<file path="src/rtl/nrs_est_time_interp_if.sv">
// Store-read and estimate-stream bundle for nrs_est_time_interp.
// The master modport is the interpolator side; slave is the store plus equalizer side.
interface nrs_est_time_interp_if #(
    parameter int WIDTH_EST = 17
);
    logic        [1:0]           rd_addr;
    logic signed [WIDTH_EST-1:0] est_r;
    logic signed [WIDTH_EST-1:0] est_i;
    logic signed [WIDTH_EST-1:0] h_r;
    logic signed [WIDTH_EST-1:0] h_i;
    logic                        h_valid;
    logic                        h_ready;
    logic        [2:0]           sym_idx;

    modport master (
        output rd_addr,
        input  est_r,
        input  est_i,
        output h_r,
        output h_i,
        output h_valid,
        input  h_ready,
        output sym_idx
    );

    modport slave (
        input  rd_addr,
        output est_r,
        output est_i,
        input  h_r,
        input  h_i,
        input  h_valid,
        output h_ready,
        input  sym_idx
    );
endinterface

</file>
<file path="src/rtl/nrs_est_time_interp.sv">
// Reads the four NRS pilot estimates of a slot, averages each pilot pair and streams a linear
// time inter/extrapolation for every OFDM symbol. Define NRS_INTERP_ROUND_EN for round-half-up pair averages.
module nrs_est_time_interp #(
    parameter int WIDTH_EST = 17,
    parameter int NUM_SYM   = 7,
    parameter int L_A       = 5,
    parameter int L_B       = 6,
    parameter int ACC_W     = 21
) (
    input  logic                   clk,
    input  logic                   rst,
    input  logic                   start,
    output logic                   busy,
    output logic                   done,
    nrs_est_time_interp_if.master  bus
);

    localparam int SUM_W = WIDTH_EST + 1;
    localparam logic [1:0] LAST_ADDR = 2'd3;
    localparam logic [2:0] LAST_SYM  = 3'(NUM_SYM - 1);
    localparam logic signed [ACC_W-1:0] SAT_HI = ACC_W'((2 ** (WIDTH_EST - 1)) - 1);
    localparam logic signed [ACC_W-1:0] SAT_LO = ~SAT_HI;

`ifdef NRS_INTERP_ROUND_EN
    localparam logic signed [SUM_W-1:0] RND = SUM_W'(1);
`else
    localparam logic signed [SUM_W-1:0] RND = SUM_W'(0);
`endif

    // The per-symbol step equals one pair-to-pair delta only when the pilot symbols are adjacent.
    if (L_B != L_A + 1) begin : g_bad_pilot_spacing
        $error("nrs_est_time_interp: L_B must equal L_A+1");
    end

    typedef enum logic [2:0] {
        IDLE,
        READ,
        CALC,
        STREAM,
        DONE
    } state_t;

    state_t state_q;
    state_t state_d;

    logic start_read;
    logic capture;
    logic load;
    logic step;

    logic        [1:0]           rd_addr_q;
    logic        [2:0]           sym_q;
    logic signed [WIDTH_EST-1:0] cap_r_q [4];
    logic signed [WIDTH_EST-1:0] cap_i_q [4];
    logic signed [ACC_W-1:0]     acc_r_q;
    logic signed [ACC_W-1:0]     acc_i_q;
    logic signed [ACC_W-1:0]     dlt_r_q;
    logic signed [ACC_W-1:0]     dlt_i_q;

    function automatic logic signed [SUM_W-1:0] pair_avg(
        input logic signed [WIDTH_EST-1:0] a,
        input logic signed [WIDTH_EST-1:0] b
    );
        logic signed [SUM_W-1:0] s;
        s = SUM_W'(a) + SUM_W'(b) + RND;
        return s >>> 1;
    endfunction

    function automatic logic signed [WIDTH_EST-1:0] sat(input logic signed [ACC_W-1:0] v);
        if (v > SAT_HI) begin
            return SAT_HI[WIDTH_EST-1:0];
        end else if (v < SAT_LO) begin
            return SAT_LO[WIDTH_EST-1:0];
        end else begin
            return v[WIDTH_EST-1:0];
        end
    endfunction

    logic signed [SUM_W-1:0] avg_a_r;
    logic signed [SUM_W-1:0] avg_b_r;
    logic signed [SUM_W-1:0] avg_a_i;
    logic signed [SUM_W-1:0] avg_b_i;
    logic signed [SUM_W-1:0] dlt_r;
    logic signed [SUM_W-1:0] dlt_i;
    logic signed [ACC_W-1:0] init_r;
    logic signed [ACC_W-1:0] init_i;

    assign avg_a_r = pair_avg(cap_r_q[0], cap_r_q[1]);
    assign avg_b_r = pair_avg(cap_r_q[2], cap_r_q[3]);
    assign avg_a_i = pair_avg(cap_i_q[0], cap_i_q[1]);
    assign avg_b_i = pair_avg(cap_i_q[2], cap_i_q[3]);
    assign dlt_r   = avg_b_r - avg_a_r;
    assign dlt_i   = avg_b_i - avg_a_i;

    // Extrapolate back from symbol L_A to symbol 0; ACC_W leaves headroom for the full sweep.
    assign init_r = ACC_W'(avg_a_r) - ACC_W'(L_A) * ACC_W'(dlt_r);
    assign init_i = ACC_W'(avg_a_i) - ACC_W'(L_A) * ACC_W'(dlt_i);

    always_ff @(posedge clk or negedge rst) begin
        if (!rst) begin
            state_q <= IDLE;
        end else begin
            state_q <= state_d;
        end
    end

    always_comb begin
        // NOTE: every output of this block gets a default first, so no path can infer a latch.
        state_d    = state_q;
        start_read = 1'b0;
        capture    = 1'b0;
        load       = 1'b0;
        step       = 1'b0;
        case (state_q)
            IDLE: begin
                if (start) begin
                    start_read = 1'b1;
                    state_d    = READ;
                end
            end
            READ: begin
                capture = 1'b1;
                if (rd_addr_q == LAST_ADDR) begin
                    state_d = CALC;
                end
            end
            CALC: begin
                load    = 1'b1;
                state_d = STREAM;
            end
            STREAM: begin
                if (bus.h_ready) begin
                    step = 1'b1;
                    if (sym_q == LAST_SYM) begin
                        state_d = DONE;
                    end
                end
            end
            DONE: begin
                state_d = IDLE;
            end
            default: begin
                state_d = IDLE;
            end
        endcase
    end

    always_ff @(posedge clk or negedge rst) begin
        if (!rst) begin
            rd_addr_q <= '0;
            sym_q     <= '0;
            acc_r_q   <= '0;
            acc_i_q   <= '0;
            dlt_r_q   <= '0;
            dlt_i_q   <= '0;
            // NOTE: the capture array is only four entries, so it is cleared with the rest of the
            // state; larger storage would normally be left unreset to map onto RAM.
            for (int k = 0; k < 4; k++) begin
                cap_r_q[k] <= '0;
                cap_i_q[k] <= '0;
            end
        end else begin
            // NOTE: non-blocking assignments throughout, so every register samples pre-edge values.
            if (start_read) begin
                rd_addr_q <= '0;
            end else if (capture) begin
                cap_r_q[rd_addr_q] <= bus.est_r;
                cap_i_q[rd_addr_q] <= bus.est_i;
                rd_addr_q          <= rd_addr_q + 2'd1;
            end

            if (load) begin
                acc_r_q <= init_r;
                acc_i_q <= init_i;
                dlt_r_q <= ACC_W'(dlt_r);
                dlt_i_q <= ACC_W'(dlt_i);
                sym_q   <= '0;
            end else if (step) begin
                acc_r_q <= acc_r_q + dlt_r_q;
                acc_i_q <= acc_i_q + dlt_i_q;
                sym_q   <= sym_q + 3'd1;
            end
        end
    end

    assign busy        = (state_q != IDLE);
    assign done        = (state_q == DONE);
    assign bus.rd_addr = rd_addr_q;
    assign bus.h_valid = (state_q == STREAM);
    assign bus.sym_idx = sym_q;
    assign bus.h_r     = sat(acc_r_q);
    assign bus.h_i     = sat(acc_i_q);

endmodule
</file>
<file path="src/flat_wrapper.sv">
// flat-port wrapper written by rule: the top's interface ports become plain ports
module nrs_est_time_interp_flat 
#(
    parameter int WIDTH_EST = 17,
    parameter int NUM_SYM   = 7,
    parameter int L_A       = 5,
    parameter int L_B       = 6,
    parameter int ACC_W     = 21
)
  (clk, rst, start, busy, done, bus_rd_addr, bus_est_r, bus_est_i, bus_h_r, bus_h_i, bus_h_valid, bus_h_ready, bus_sym_idx);
  nrs_est_time_interp_if #(.WIDTH_EST(WIDTH_EST)) bus_i ();
  input  logic clk;
  input  logic rst;
  input  logic start;
  output logic busy;
  output logic done;
  output wire logic [$bits(bus_i.rd_addr)-1:0] bus_rd_addr;
  input wire logic [$bits(bus_i.est_r)-1:0] bus_est_r;
  input wire logic [$bits(bus_i.est_i)-1:0] bus_est_i;
  output wire logic [$bits(bus_i.h_r)-1:0] bus_h_r;
  output wire logic [$bits(bus_i.h_i)-1:0] bus_h_i;
  output wire logic [$bits(bus_i.h_valid)-1:0] bus_h_valid;
  input wire logic [$bits(bus_i.h_ready)-1:0] bus_h_ready;
  output wire logic [$bits(bus_i.sym_idx)-1:0] bus_sym_idx;
  assign bus_rd_addr = bus_i.rd_addr;
  assign bus_i.est_r = bus_est_r;
  assign bus_i.est_i = bus_est_i;
  assign bus_h_r = bus_i.h_r;
  assign bus_h_i = bus_i.h_i;
  assign bus_h_valid = bus_i.h_valid;
  assign bus_i.h_ready = bus_h_ready;
  assign bus_sym_idx = bus_i.sym_idx;
  nrs_est_time_interp #(.WIDTH_EST(WIDTH_EST), .NUM_SYM(NUM_SYM), .L_A(L_A), .L_B(L_B), .ACC_W(ACC_W)) u_core (.clk(clk), .rst(rst), .start(start), .busy(busy), .done(done), .bus(bus_i));
endmodule
</file>
<file path="config.mk">
export PLATFORM = asap7
export DESIGN_NAME = nrs_est_time_interp_flat
export DESIGN_NICKNAME = d
export VERILOG_FILES = /design/src/rtl/nrs_est_time_interp_if.sv /design/src/rtl/nrs_est_time_interp.sv /design/src/flat_wrapper.sv
export SDC_FILE = /design/constraint.sdc
export NUM_CORES = 1
export LEC_CHECK = 0
export BUFFER_PORTS_ARGS = -buffer_cell BUFx2_ASAP7_75t_R
export CORE_AREA = 1.5 1.5 27.2 27.4
export CORNER = BC
export DETAILED_ROUTE_END_ITERATION = 10
export DIE_AREA = 0 0 28.7 28.9
export PLACE_DENSITY = 0.72
export SYNTH_ARGS = -nofsm -noshare
export SYNTH_HDL_FRONTEND = slang
export SYNTH_SLANG_ARGS = --single-unit
</file>
<file path="constraint.sdc">
# times in ps, capacitances in fF
create_clock -name clk -period 670 [get_ports clk]
set_clock_uncertainty 5 [all_clocks]
set_input_delay 134 -clock clk [delete_from_list [all_inputs] [get_ports clk]]
set_output_delay 134 -clock clk [all_outputs]
set_load 1 [all_outputs]
</file>
**Word level (Yosys, flattened, before mapping)**

Index checks and enable logic that the tools add are counted.

- Logic and storage cells: 81
- Bits in registers: 222

- Muxes and demuxes: 27
- $mul: 2
- Reductions and logical operators: 7
- Equal/unequal tests: 10
- Add/sub/neg operators: 12
- Bitwise logic cells: 2
- Order comparisons: 6

Operator list:

| kind | number |
|---|---|
| $bwmux W68 | 2 |
| $mux W17 | 5 |
| $mux W21 | 4 |
| $add A17 B17 Y18 | 4 |
| $add A21 B18 Y21 | 2 |
| $gt A21 B17 Y1 const B | 2 |
| $lt A21 B17 Y1 const B | 2 |
| $mul A4 B18 Y21 const A | 2 |
| $sub A17 B21 Y21 | 2 |
| $sub A17 B17 Y18 | 2 |
| $demux W17 S2 | 1 |
| $mux W3 | 6 |
| $pmux W3 S4 | 1 |
| $eq A3 B2 Y1 const B | 2 |
| $eq A3 B3 Y1 const B | 2 |
| $mux W1 | 6 |
| $ne A2 B1 Y1 const B | 3 |
| $mux W2 | 2 |
| $reduce_and A4 Y1 | 1 |
| $reduce_bool A2 Y1 | 2 |
| $add A3 B1 Y3 const B | 1 |
| $eq A3 B1 Y1 const B | 1 |
| $ge A3 B3 Y1 const B | 1 |
| $logic_not A3 Y1 | 1 |
| 9 further kinds | 9 |

**Longest topological paths before layout**

Gate-level depths: netlist of run 1.

- Word-level depth: 6
- Mapped depth: 30

**Least setup slack after synthesis of run 1**

No wires, ideal clock.

- Kind: register -> register
- Start point: register u_core.cap_i_q[18] (netlist bit)
- End point: register u_core.acc_i_q[19]
- Period minus slack after synthesis: 745.4 ps
- Data required time: 650.2 ps
- Path slack: -75.4 ps
- Path buffers: 0
- Library setup time: 14.8 ps
- Cell stages (with the launch flop): 31
- Arrival time: 725.6 ps
- Path through: DFFASRHQNx1 -> INVx1 -> FAx1 -> XNOR2x2 -> XNOR2x2 -> INVx1 -> FAx1 -> FAx1 -> XNOR2x2 -> XNOR2x2 -> FAx1 -> INVx1 -> FAx1 -> FAx1 -> INVx1 -> FAx1 -> FAx1 -> MAJx2 -> MAJx2 -> MAJx2 -> MAJx2 -> MAJx2 -> MAJx2 -> MAJx2 -> MAJx2 -> MAJx2 -> MAJx2 -> MAJx2 -> MAJx2 -> XNOR2x2 -> AO21x1

- Cells in the longest elaborated chain, start to end: 5

RTL lines:

| element | RTL line | source |
|---|---|---|
| start: declaration | nrs_est_time_interp.sv:54 | `logic signed [WIDTH_EST-1:0] cap_i_q [4];` |
| start signal: indexed assignment | nrs_est_time_interp.sv:168 | `cap_i_q[rd_addr_q] <= bus.est_i;` |
| $add A17 B17 Y18 | nrs_est_time_interp.sv:65 | `s = SUM_W'(a) + SUM_W'(b) + RND;` |
| $sub A17 B17 Y18 | nrs_est_time_interp.sv:93 | `assign dlt_i = avg_b_i - avg_a_i;` |
| net u_core.dlt_i[2] | nrs_est_time_interp.sv:84 | `logic signed [SUM_W-1:0] dlt_i;` |
| $mul A4 B18 Y21 | nrs_est_time_interp.sv:97 | `assign init_i = ACC_W'(avg_a_i) - ACC_W'(L_A) * ACC_W'(dlt_i);` |
| $sub A17 B21 Y21 | nrs_est_time_interp.sv:97 |  |
| $mux W21 | nrs_est_time_interp.sv:172 | `if (load) begin` |
| end signal: assignment | nrs_est_time_interp.sv:174 | `acc_i_q <= init_i;` |
| end signal: assignment | nrs_est_time_interp.sv:180 | `acc_i_q <= acc_i_q + dlt_i_q;` |
| end: declaration | nrs_est_time_interp.sv:56 | `logic signed [ACC_W-1:0] acc_i_q;` |

The timed path passes the listed nets, and every way through them passes these cells.
A chain may end at the register's enable or synchronous reset.

**Worst setup path in the final report of run 1**

- Start point: register u_core.cap_i_q[34] (netlist bit)
- End point: register u_core.acc_i_q[19]

The elaborated chain is that of the path after synthesis.

==> results of run 1 <==
[per-stage QoR]
stage                     worst slack (ps)  std cells
after floorplan                      -71.5       2649
after global placement               -35.2       3022
after detailed placement             -42.7       3022
after CTS                            -41.7       3067
after global routing                 -66.8       3078
final                                -42.3       3078
[flip-flops by register name, summed over array words and instances (netlist names)]
name	flops
u_core.dlt_r_q	18
u_core.acc_i_q	21
u_core.dlt_i_q	18
u_core.bus.rd_addr	2
u_core.cap_i_q	68
u_core.bus.sym_idx	3
u_core.acc_r_q	21
u_core.cap_r_q	68
u_core.state_q	3
[cell type report]
type	count	area share, %
Clock buffer	19	1.37
Clock inverter	7	0.388
Inverter	128	1.55
Multi-Input combinational cell	1932	61.9
Sequential cell	222	23.1
Tap cell	238	1.90
Tie cell	222	2.66
Timing Repair Buffer	310	7.19
[placed cells by master (no fill, tap or decap), types with 14 or more instances in the layout]
| cell type | instances |
|---|---|
| AND4x1 | 23 |
| NAND2x1 | 130 |
| MAJx2 | 118 |
| AOI21x1 | 74 |
| OA21x2 | 69 |
| OR3x1 | 65 |
| AND2x2 | 135 |
| DFFASRHQNx1 | 222 |
| XOR2x2 | 94 |
| AO21x1 | 265 |
| OAI21x1 | 44 |
| XNOR2x2 | 202 |
| FAx1 | 56 |
| AOI211x1 | 14 |
| OA211x2 | 66 |
| OR4x1 | 32 |
| AO221x1 | 17 |
| BUFx2 | 80 |
| NOR3x1 | 14 |
| AND3x1 | 56 |
| INVx1 | 125 |
| TIEHIx1 | 222 |
| AO211x2 | 20 |
| BUFx3 | 227 |
| OA22x2 | 22 |
| NOR2x1 | 203 |
| NAND3x1 | 19 |
| OR2x2 | 86 |
[layer usage]
layer  part of all wire, %  track usage, %  vias up
M7                       0               0        -
M6                       0               0        0
M5                     1.3           0.988        0
M4                     8.8            1.18       67
M3                      48            18.2     1141
M2                      42            24.0    13200
M1                       -               -     8851
[worst paths after layout]
path / startpoint / endpoint / slack (ps)
setup / recovery: u_core.cap_i_q[34] / u_core.acc_i_q[19] / -42
hold / removal: u_core.bus.rd_addr[0] / u_core.bus.rd_addr[0] / 44
setup reg to reg: u_core.cap_i_q[34] / u_core.acc_i_q[19] / -42
hold reg to reg: u_core.bus.rd_addr[0] / u_core.bus.rd_addr[0] / 44
max in group asynchronous: rst / u_core.cap_i_q[27] / 438
min in group asynchronous: rst / u_core.acc_r_q[17] / 82
[timing repair]
| item | 4_1_cts | 5_1_grt |
|---|---|---|
| pin swaps | 54 | 36 |
| resized for setup | 4 | 2 |
| setup buffers | 22 | 12 |
| endpoints found under the setup margin | 9 | 12 |
[cell families after synthesis]
group / share of synthesized area, %
compound gates: 23.7
simple gates: 22.3
buf+inv: 5.22
fa+ha+maj: 8.24
xor+xnor: 14.7
flops: 25.8
other cells: 0.0134
==> reports/qor.yml, run 1 <==
setup-tns-final_ps: -145
synth_flop_cell: "DFFASRHQNx1"
cts_max_level: 1
ys_types: 47
wl_m4_um: 568
drive_gt1_share_pct: 42.3
yosysWarnings: 1
hold_depth: 1
fillers: 3475
worst_pin_slew_ps: 227
synthArstFlopShare_pct: 100
cap_violations: 0
path_clk_slew_ps: 18
crit_required_ps: 718
dieHeight_um: 28.9
synthesis.area_um2: 327
core-area_um2: 658
syn_area_per_cell_um2: 0.135
min_period_ps: 712
ys_ff_latch: 222
synth_area_leaders: "DFFASRHQNx1 (26%), XNOR2x2 (9.9%), AO21x1 (7.1%)"
grt_max_degree: 70
cts_hold_buf: 0
dr.first_iter.drc_count: 508
path_max_fanout: 2
area_growth_pct: 11.7
start_util_pct: 49.6
slowest_stage: "DFFASRHQNx1"
gp_congestion: 0.583
critPathMostFrequentCell: "MAJx2"
r2r_cells: 30
synthCells: 2428
ios: 80
num_antenna_cells: 0
hold_viol: 0
synthDominantCellAreaShare_pct: 25.8
ctsLongestPathBuffers: 3
critPathKind: "reg2reg"
clkSinkCount: 222
rsz0062_at_grt: "true"
track_usage_pct: 9.13
grt_pass1_vias: 20800
finish.instance_area_um2: 365
via_per_inst: 7.54
post_drt_wl_per_cell_um: 2.10
dieWidth_um: 28.7
synth_common_cells: "AO21x1 (265), DFFASRHQNx1 (222), NOR2x1 (205)"
fin_nets: 2925
route.m3.wl_um: 3090
crit_path_start_kind: "register"
dp_hpwl_um: 5080
fmax_mhz: 1400
port_buffers: 79
ff_latch_area_um2: 84.2
drc_errors: 0
overflow: 0
multiInputGateArea_um2: 226
grt_pass1_wl_um: 10300
cts-buffers-inserted: 15
ys_seq_area_share_pct: 25.8
slew_violations: 0
final_util_pct: 55.5
yosysMostFrequentCell: "AO21x1"
critPathMaxStageDelay_ps: 45
cp.arrival_ps: 761
ant_nets: 0
cts_tree: "built"
violations: "negative setup slack"
fin_crit_sh_pct: 106
m2_length_um: 2710
die-area_um2: 829
place_area_um2: 356
insertion_delay_ps: 68
via_count: 23200
crit_buf_inv: 3
worstSetupEndpointType: "register"
rows: 95
cp_num_cells: 30
critPathTopFamily: "adder cells"
fin_ws_ps: -42.3
outcome: "finished, violations left"
first_pass_iters: 4
slew_headroom_pct: 29.0
synth_area_leader_cell: "DFFASRHQNx1"
setup_viol: 6
wl_um: 6450
root_buffer: "BUFx8"
holdWs_ps: 43.6
min_path_type: "reg2reg"
Power of run 1 is not shown: default switching activity piles up to over one toggle a cycle in this logic, so the estimate is an artifact.
==> run 2, diff against run 1 <==
--- a/config.mk
+++ b/config.mk
@@ -6,10 +6,10 @@
 export NUM_CORES = 1
 export LEC_CHECK = 0
 export BUFFER_PORTS_ARGS = -buffer_cell BUFx2_ASAP7_75t_R
-export CORE_AREA = 1.5 1.5 27.2 27.4
+export CORE_AREA = 0.5 0.5 26.2 26.4
 export CORNER = BC
 export DETAILED_ROUTE_END_ITERATION = 10
-export DIE_AREA = 0 0 28.7 28.9
+export DIE_AREA = 0 0 26.7 26.9
 export PLACE_DENSITY = 0.72
 export SYNTH_ARGS = -nofsm -noshare
 export SYNTH_HDL_FRONTEND = slang
==> constraint.sdc (replaced) <==
# times in ps, capacitances in fF
create_clock -name clk -period 670 [get_ports clk]
set_clock_uncertainty 5 [all_clocks]
set_input_delay 100.5 -clock clk [delete_from_list [all_inputs] [get_ports clk]]
set_output_delay 100.5 -clock clk [all_outputs]
set_load 1 [all_outputs]
==> run 2 against run 1 <==
Effect of this change: the run still ends with negative setup slack unresolved; global-route usage increased by 1.4 points; worst hold slack lost 1.0 ps; non-clock buffer count shrank 3; register-to-register slack about the same; largest cell class unchanged; highest routed layer unchanged.
==> reports/qor.yml, run 2 (synthesis gave the netlist of run 1 again) <==
track_usage_pct: 10.6  # +1.4 points
outcome: "finished, violations left"
route.m3.wl_um: 3000  # -2.9%
rsz0062_at_grt: "true"
slew_headroom_pct: 21.0  # -8.0 points
port_buffers: 79  # unchanged
crit_required_ps: 718  # about the same
dieWidth_um: 26.7  # -7.0%
largestRegisters: "u_core.cap_i_q: 68 flops, u_core.cap_r_q: 68 flops"
post_drt_wl_per_cell_um: 2.06  # -1.5%
path_clk_slew_ps: 14  # -4 ps
dp_hpwl_um: 4960  # -2.3%
drc_errors: 0  # unchanged
slew_violations: 0  # unchanged
m2_length_um: 2670  # -1.3%
slowest_stage: "DFFASRHQNx1"
insertion_delay_ps: 66  # -2 ps
die-area_um2: 718  # -13%
worstSetupEndpointType: "register"
dr.first_iter.drc_count: 533  # +4.9%
critPathMaxStageDelay_ps: 44  # about the same
grt_pass1_vias: 20800  # -0.15%
layout_commonest_cell: "AO21x1"
rows: 95  # unchanged
wl_um: 6350  # -1.6%
fin_nets: 2922  # -0.10%
ant_nets: 0  # unchanged
area_growth_pct: 11.5
ios: 80  # unchanged
cts-buffers-inserted: 15  # unchanged
ff_latch_area_um2: 84.2  # unchanged
gp_congestion: 0.571  # -1.9%
worst_pin_slew_ps: 253  # +25.6 ps
numPlacedInstances: 3023  # +0.033%
fin_crit_sh_pct: 106  # about the same
wl_m4_um: 601  # +5.8%
fin_cells: 3073  # -0.16%
cts_tree: "built"
root_buffer: "BUFx8"
cts_max_level: 1  # unchanged
via_count: 23100  # -0.66%
cap_violations: 0  # unchanged
via_per_inst: 7.50  # -0.50%
hold_viol: 0  # unchanged
critPathMostFrequentCell: "MAJx2"
violations: "negative setup slack"
crit_path_start_kind: "register"
start_util_pct: 49.6  # unchanged
multiInputGateArea_um2: 226  # about the same
fillers: 3471  # -0.12%
grt_max_degree: 89  # +27%
path_max_fanout: 2  # unchanged
clkSinkCount: 222  # unchanged
final_cell_mix: "AO21x1 (265), BUFx3 (222), DFFASRHQNx1 (222), TIEHIx1 (222), NOR2x1 (203)"
drive_gt1_share_pct: 42.3  # about the same
cp.arrival_ps: 759  # about the same
grt_pass1_wl_um: 10200  # -0.45%
fmax_mhz: 1400  # about the same
setup_viol: 6  # unchanged
fin_ws_ps: -41.8  # +0.448 ps
final_util_pct: 55.4  # -0.091 points
cts_hold_buf: 0  # unchanged
overflow: 0  # unchanged
dieHeight_um: 26.9  # -6.9%
min_period_ps: 712  # -0.448 ps
num_antenna_cells: 0  # unchanged
min_path_type: "reg2reg"
critPathKind: "reg2reg"
first_pass_iters: 4  # unchanged
core-area_um2: 658  # unchanged
ctsLongestPathBuffers: 3  # unchanged
-- run 2: stage by stage --
step / worst slack, ps / setup TNS, ps / hold WS, ps / cell area (um^2)
floorplan: -71.5 / -261 / 38.9 / 336
global placement: -35.1 / -125 / 40.5 / 356
detailed placement: -44.9 / -214 / 41.7 / 356
CTS: -42.6 / -142 / 37.5 / 364
global route: -67.7 / -349 / 38.6 / 364
finish: -41.8 / -142 / 42.6 / 364
-- run 2: cell type report --
| cell class | count | share of cell area, % |
|---|---|---|
| Clock buffer | 18 | 1.34 |
| Clock inverter | 6 | 0.244 |
| Inverter | 128 | 1.56 |
| Multi-Input combinational cell | 1932 | 62.0 |
| Sequential cell | 222 | 23.1 |
| Tap cell | 238 | 1.91 |
| Tie cell | 222 | 2.67 |
| Timing Repair Buffer | 307 | 7.16 |
-- run 2: final timing paths --
check                                       from                     to  slack [ps]  depth (start not counted)
setup / recovery              u_core.cap_i_q[17]     u_core.acc_i_q[19]         -42                         31
max in group asynchronous                    rst     u_core.dlt_i_q[10]         441                          2
setup reg to reg              u_core.cap_i_q[17]     u_core.acc_i_q[19]         -42                         31
hold / removal             u_core.bus.rd_addr[0]  u_core.bus.rd_addr[0]          43                          1
min in group asynchronous                    rst     u_core.cap_i_q[11]          51                          1
hold reg to reg            u_core.bus.rd_addr[0]  u_core.bus.rd_addr[0]          43                          1
-- run 2: repair_timing --
| action | 4_1_cts | 5_1_grt |
|---|---|---|
| setup endpoints to repair | 9 | 13 |
| hold endpoints to repair | 0 | 0 |
| resized for setup | 4 | 7 |
| setup buffers | 20 | 9 |
| pin swaps | 25 | 22 |
-- run 2: worst max-delay path: cells and delay by family (launching register included) --
| kind | cells | cell delay, ps |
|---|---|---|
| AOI/OAI and AO/OA | 1 | 13 |
| and+or+nand+nor | 1 | 14 |
| DFF | 1 | 44 |
| buffers and inverters | 4 | 52 |
| xor gates and xnor gates | 5 | 121 |
| adders and majority gates | 20 | 447 |
-- run 2: metal layers --
| metal | global-route usage [%] | part of all wire [%] |
|---|---|---|
| M2 | 28.7 | 42 |
| M3 | 20.3 | 47 |
| M4 | 1.66 | 9.5 |
| M5 | 1.14 | 1.1 |
| M6 | 0 | 0 |
| M7 | 0 | 0 |
Power of run 2 is left out for the same reason.
==> run 3, diff against run 2 <==
--- a/config.mk
+++ b/config.mk
@@ -5,11 +5,12 @@
 export SDC_FILE = /design/constraint.sdc
 export NUM_CORES = 1
 export LEC_CHECK = 0
+export ABC_AREA = 1
 export BUFFER_PORTS_ARGS = -buffer_cell BUFx2_ASAP7_75t_R
-export CORE_AREA = 0.5 0.5 26.2 26.4
+export CORE_AREA = 0.5 0.5 25.9 26.1
 export CORNER = BC
 export DETAILED_ROUTE_END_ITERATION = 10
-export DIE_AREA = 0 0 26.7 26.9
+export DIE_AREA = 0 0 26.4 26.6
 export PLACE_DENSITY = 0.72
 export SYNTH_ARGS = -nofsm -noshare
 export SYNTH_HDL_FRONTEND = slang
==> run 3 against run 2 <==
Effect of this change: the run now ends clean; critical path depth is 1 higher; worst hold slack worse by 7.2 ps; sequential share of layout area is 0.82 points higher; worst setup slack better by 61 ps; final area is 3.4% lower; synthesized cell count is 5.8% higher; maximum frequency is 9.4% higher; register-to-register slack better by 61 ps; synthesized area is 2.1% lower; non-clock buffer count is 126 lower; via count is 5.6% lower; utilization is 0.63 points lower.
==> reports/qor.yml, run 3 <==
clkSinkCount: 222  # unchanged
grt_pass1_wl_um: 9840  # -3.9%
post_drt_wl_per_cell_um: 1.92  # -7.2%
ys_seq_area_share_pct: 26.3  # +0.54 points
rsz0062_at_grt: "true"
synthesis.area_um2: 320  # -2.1%
yosys.area_share.adder_pct: 4.23  # -4.0 points
port_buffers: 79  # unchanged
synth_area_leader_cell: "DFFASRHQNx1"
via_per_inst: 6.89  # -8.2%
ys_types: 41  # -13%
cts_max_level: 1  # unchanged
top_layer: "M6"
track_usage_pct: 10.4  # -0.12 points
synth_xor_area_share_pct: 15.5  # +0.78 points
slowest_stage: "FAx1"
synthDominantCellAreaShare_pct: 26.3  # +0.54 points
die-area_um2: 702  # -2.2%
layout_commonest_cell: "INVx1"
core-area_um2: 643  # -2.3%
critPathMaxStageDelay_ps: 43  # -2 ps
ant_nets: 0  # unchanged
synth_area_leaders: "DFFASRHQNx1 (26%), XOR2x2 (10%), NAND2x1 (8.4%)"
synthArstFlopShare_pct: 100  # unchanged
r2r_cells: 32  # +3.2%
rr_startpoint: "u_core.cap_i_q[0]"
outcome: "finished, final reports clean"
area_growth_pct: 9.99
via_count: 21800  # -5.6%
path_max_fanout: 4  # +2
fmax_mhz: 1540  # +9.4%
route.m3.wl_um: 2850  # -5.0%
overflow: 0  # unchanged
hold_depth: 1  # unchanged
min_path_type: "reg2reg"
final_util_pct: 54.7  # -0.63 points
min_period_ps: 651  # -61.2 ps
first_pass_iters: 4  # unchanged
cap_violations: 0  # unchanged
cts_tree: "built"
ios: 80  # unchanged
fin_nets: 3011  # +3.0%
cts_hold_buf: 0  # unchanged
rows: 94  # -1.1%
largestRegisters: "u_core.cap_i_q: 68 flops, u_core.cap_r_q: 68 flops"
final_cell_mix: "INVx1 (330), NAND2x1 (306), NOR2x1 (252)"
worst_pin_slew_ps: 235  # -18.0 ps
grt_max_degree: 100  # +12%
cts-buffers-inserted: 14  # -1
synthCells: 2570  # +5.8%
m2_length_um: 2570  # -3.8%
wl_m4_um: 570  # -5.2%
min_from: "u_core.acc_i_q[1]"
crit_path_start_kind: "register"
dp_hpwl_um: 4850  # -2.3%
dieWidth_um: 26.4  # -1.1%
critPathKind: "reg2reg"
grt_pass1_vias: 20000  # -3.6%
num_antenna_cells: 0  # unchanged
yosysWarnings: 1  # unchanged
syn_area_per_cell_um2: 0.124  # -7.5%
synth_common_cells: "INVx1 (340), NAND2x1 (308), NOR2x1 (252)"
slew_headroom_pct: 26.6  # +5.6 points
hold_viol: 0  # unchanged
place_area_um2: 343  # -3.6%
start_util_pct: 49.8  # +0.12 points
crit_required_ps: 715  # -2 ps
ys_ff_latch: 222  # unchanged
drc_errors: 0  # unchanged
fin_cells: 3160  # +2.8%
yosysMostFrequentCell: "INVx1"
dr.first_iter.drc_count: 445  # -17%
synth_flop_cell: "DFFASRHQNx1"
dieHeight_um: 26.6  # -1.1%
insertion_delay_ps: 64  # -2 ps
cp.arrival_ps: 696  # -64 ps
finish.instance_area_um2: 352  # -3.4%
synth-compound-area-share_pct: 23.3  # -0.33 points
synth_comb_area_leader: "simple AND/OR/NAND/NOR gates"
path_clk_slew_ps: 14  # about the same
ctsLongestPathBuffers: 3  # unchanged
gp_congestion: 0.563  # -1.5%
wl_um: 6050  # -4.6%
root_buffer: "BUFx8"
slew_violations: 0  # unchanged
fin_crit_sh_pct: 97.1  # -9.1 points
yosys.area_share.simple_pct: 24.0  # +1.6 points
startpoint: "u_core.cap_i_q[0]"
numPlacedInstances: 3104  # +2.7%
setup_viol: 0  # -6
drive_gt1_share_pct: 32.0  # -10 points
worstSetupEndpointType: "register"
## run 3: what timing repair did
item	in CTS	in global routing
pin swaps	3	41
setup buffers	3	30
endpoints found under the setup margin	1	8
gates resized for setup	0	5
## run 3: metal layers
layer | global-route usage, % | up-vias
M5 | 1.01 | 2
M1 | - | 8563
M7 | 0 | -
M3 | 20.3 | 1061
M2 | 28.2 | 12100
M6 | 0 | 0
M4 | 1.60 | 54
## run 3: cell families (layout without fill, tap and decap cells)
group / after synthesis / in the layout
and+or+nand+nor: 841 / 841
other: 1 / 222
adders and majority gates: 72 / 72
DFF: 222 / 222
AOI/OAI and AO/OA: 701 / 701
buffers and inverters: 424 / 557
xor gates and xnor gates: 309 / 309
## run 3: final timing paths
path | end | slack (ps)
min reg2reg | u_core.acc_i_q[1] | 35
max | u_core.acc_i_q[19] | 19
min in group asynchronous | u_core.acc_i_q[18] | 58
max reg2reg | u_core.acc_i_q[19] | 19
min | u_core.acc_i_q[1] | 35
max in group asynchronous | u_core.cap_r_q[46] | 479
## run 3: final cells by class
type                            instances  area (um^2)
Inverter                              353         15.8
Timing Repair Buffer                  181         14.8
Tie cell                              222         9.71
Fill cell                            3484          291
Multi-Input combinational cell       1923          215
Clock buffer                           22         5.35
Clock inverter                          1        0.321
Tap cell                              236         6.88
Sequential cell                       222         84.2
## run 3: per-stage QoR
step / hold slack, ps / setup TNS [ps] / setup WS (ps)
4_1_cts: 35.2 / 0 / 3.60
3_5_place_dp: 34.7 / -15.3 / -15.3
3_3_place_gp: 34.4 / -0.112 / -0.112
6_report: 35.4 / 0 / 19.3
5_1_grt: 36.4 / -15.3 / -7.83
2_1_floorplan: 33.3 / -28.0 / -23.8
## run 3: worst max-delay path: cells and delay by family (launching register included)
family	cells	cell delay, ps
AO/OA/AOI/OAI	11	169
AND/OR/NAND/NOR	7	117
flip-flops	1	39
XOR/XNOR	4	112
adder cells (fa/ha/maj)	4	129
buffers and inverters	6	60
Power of run 3 is left out for the same reason.
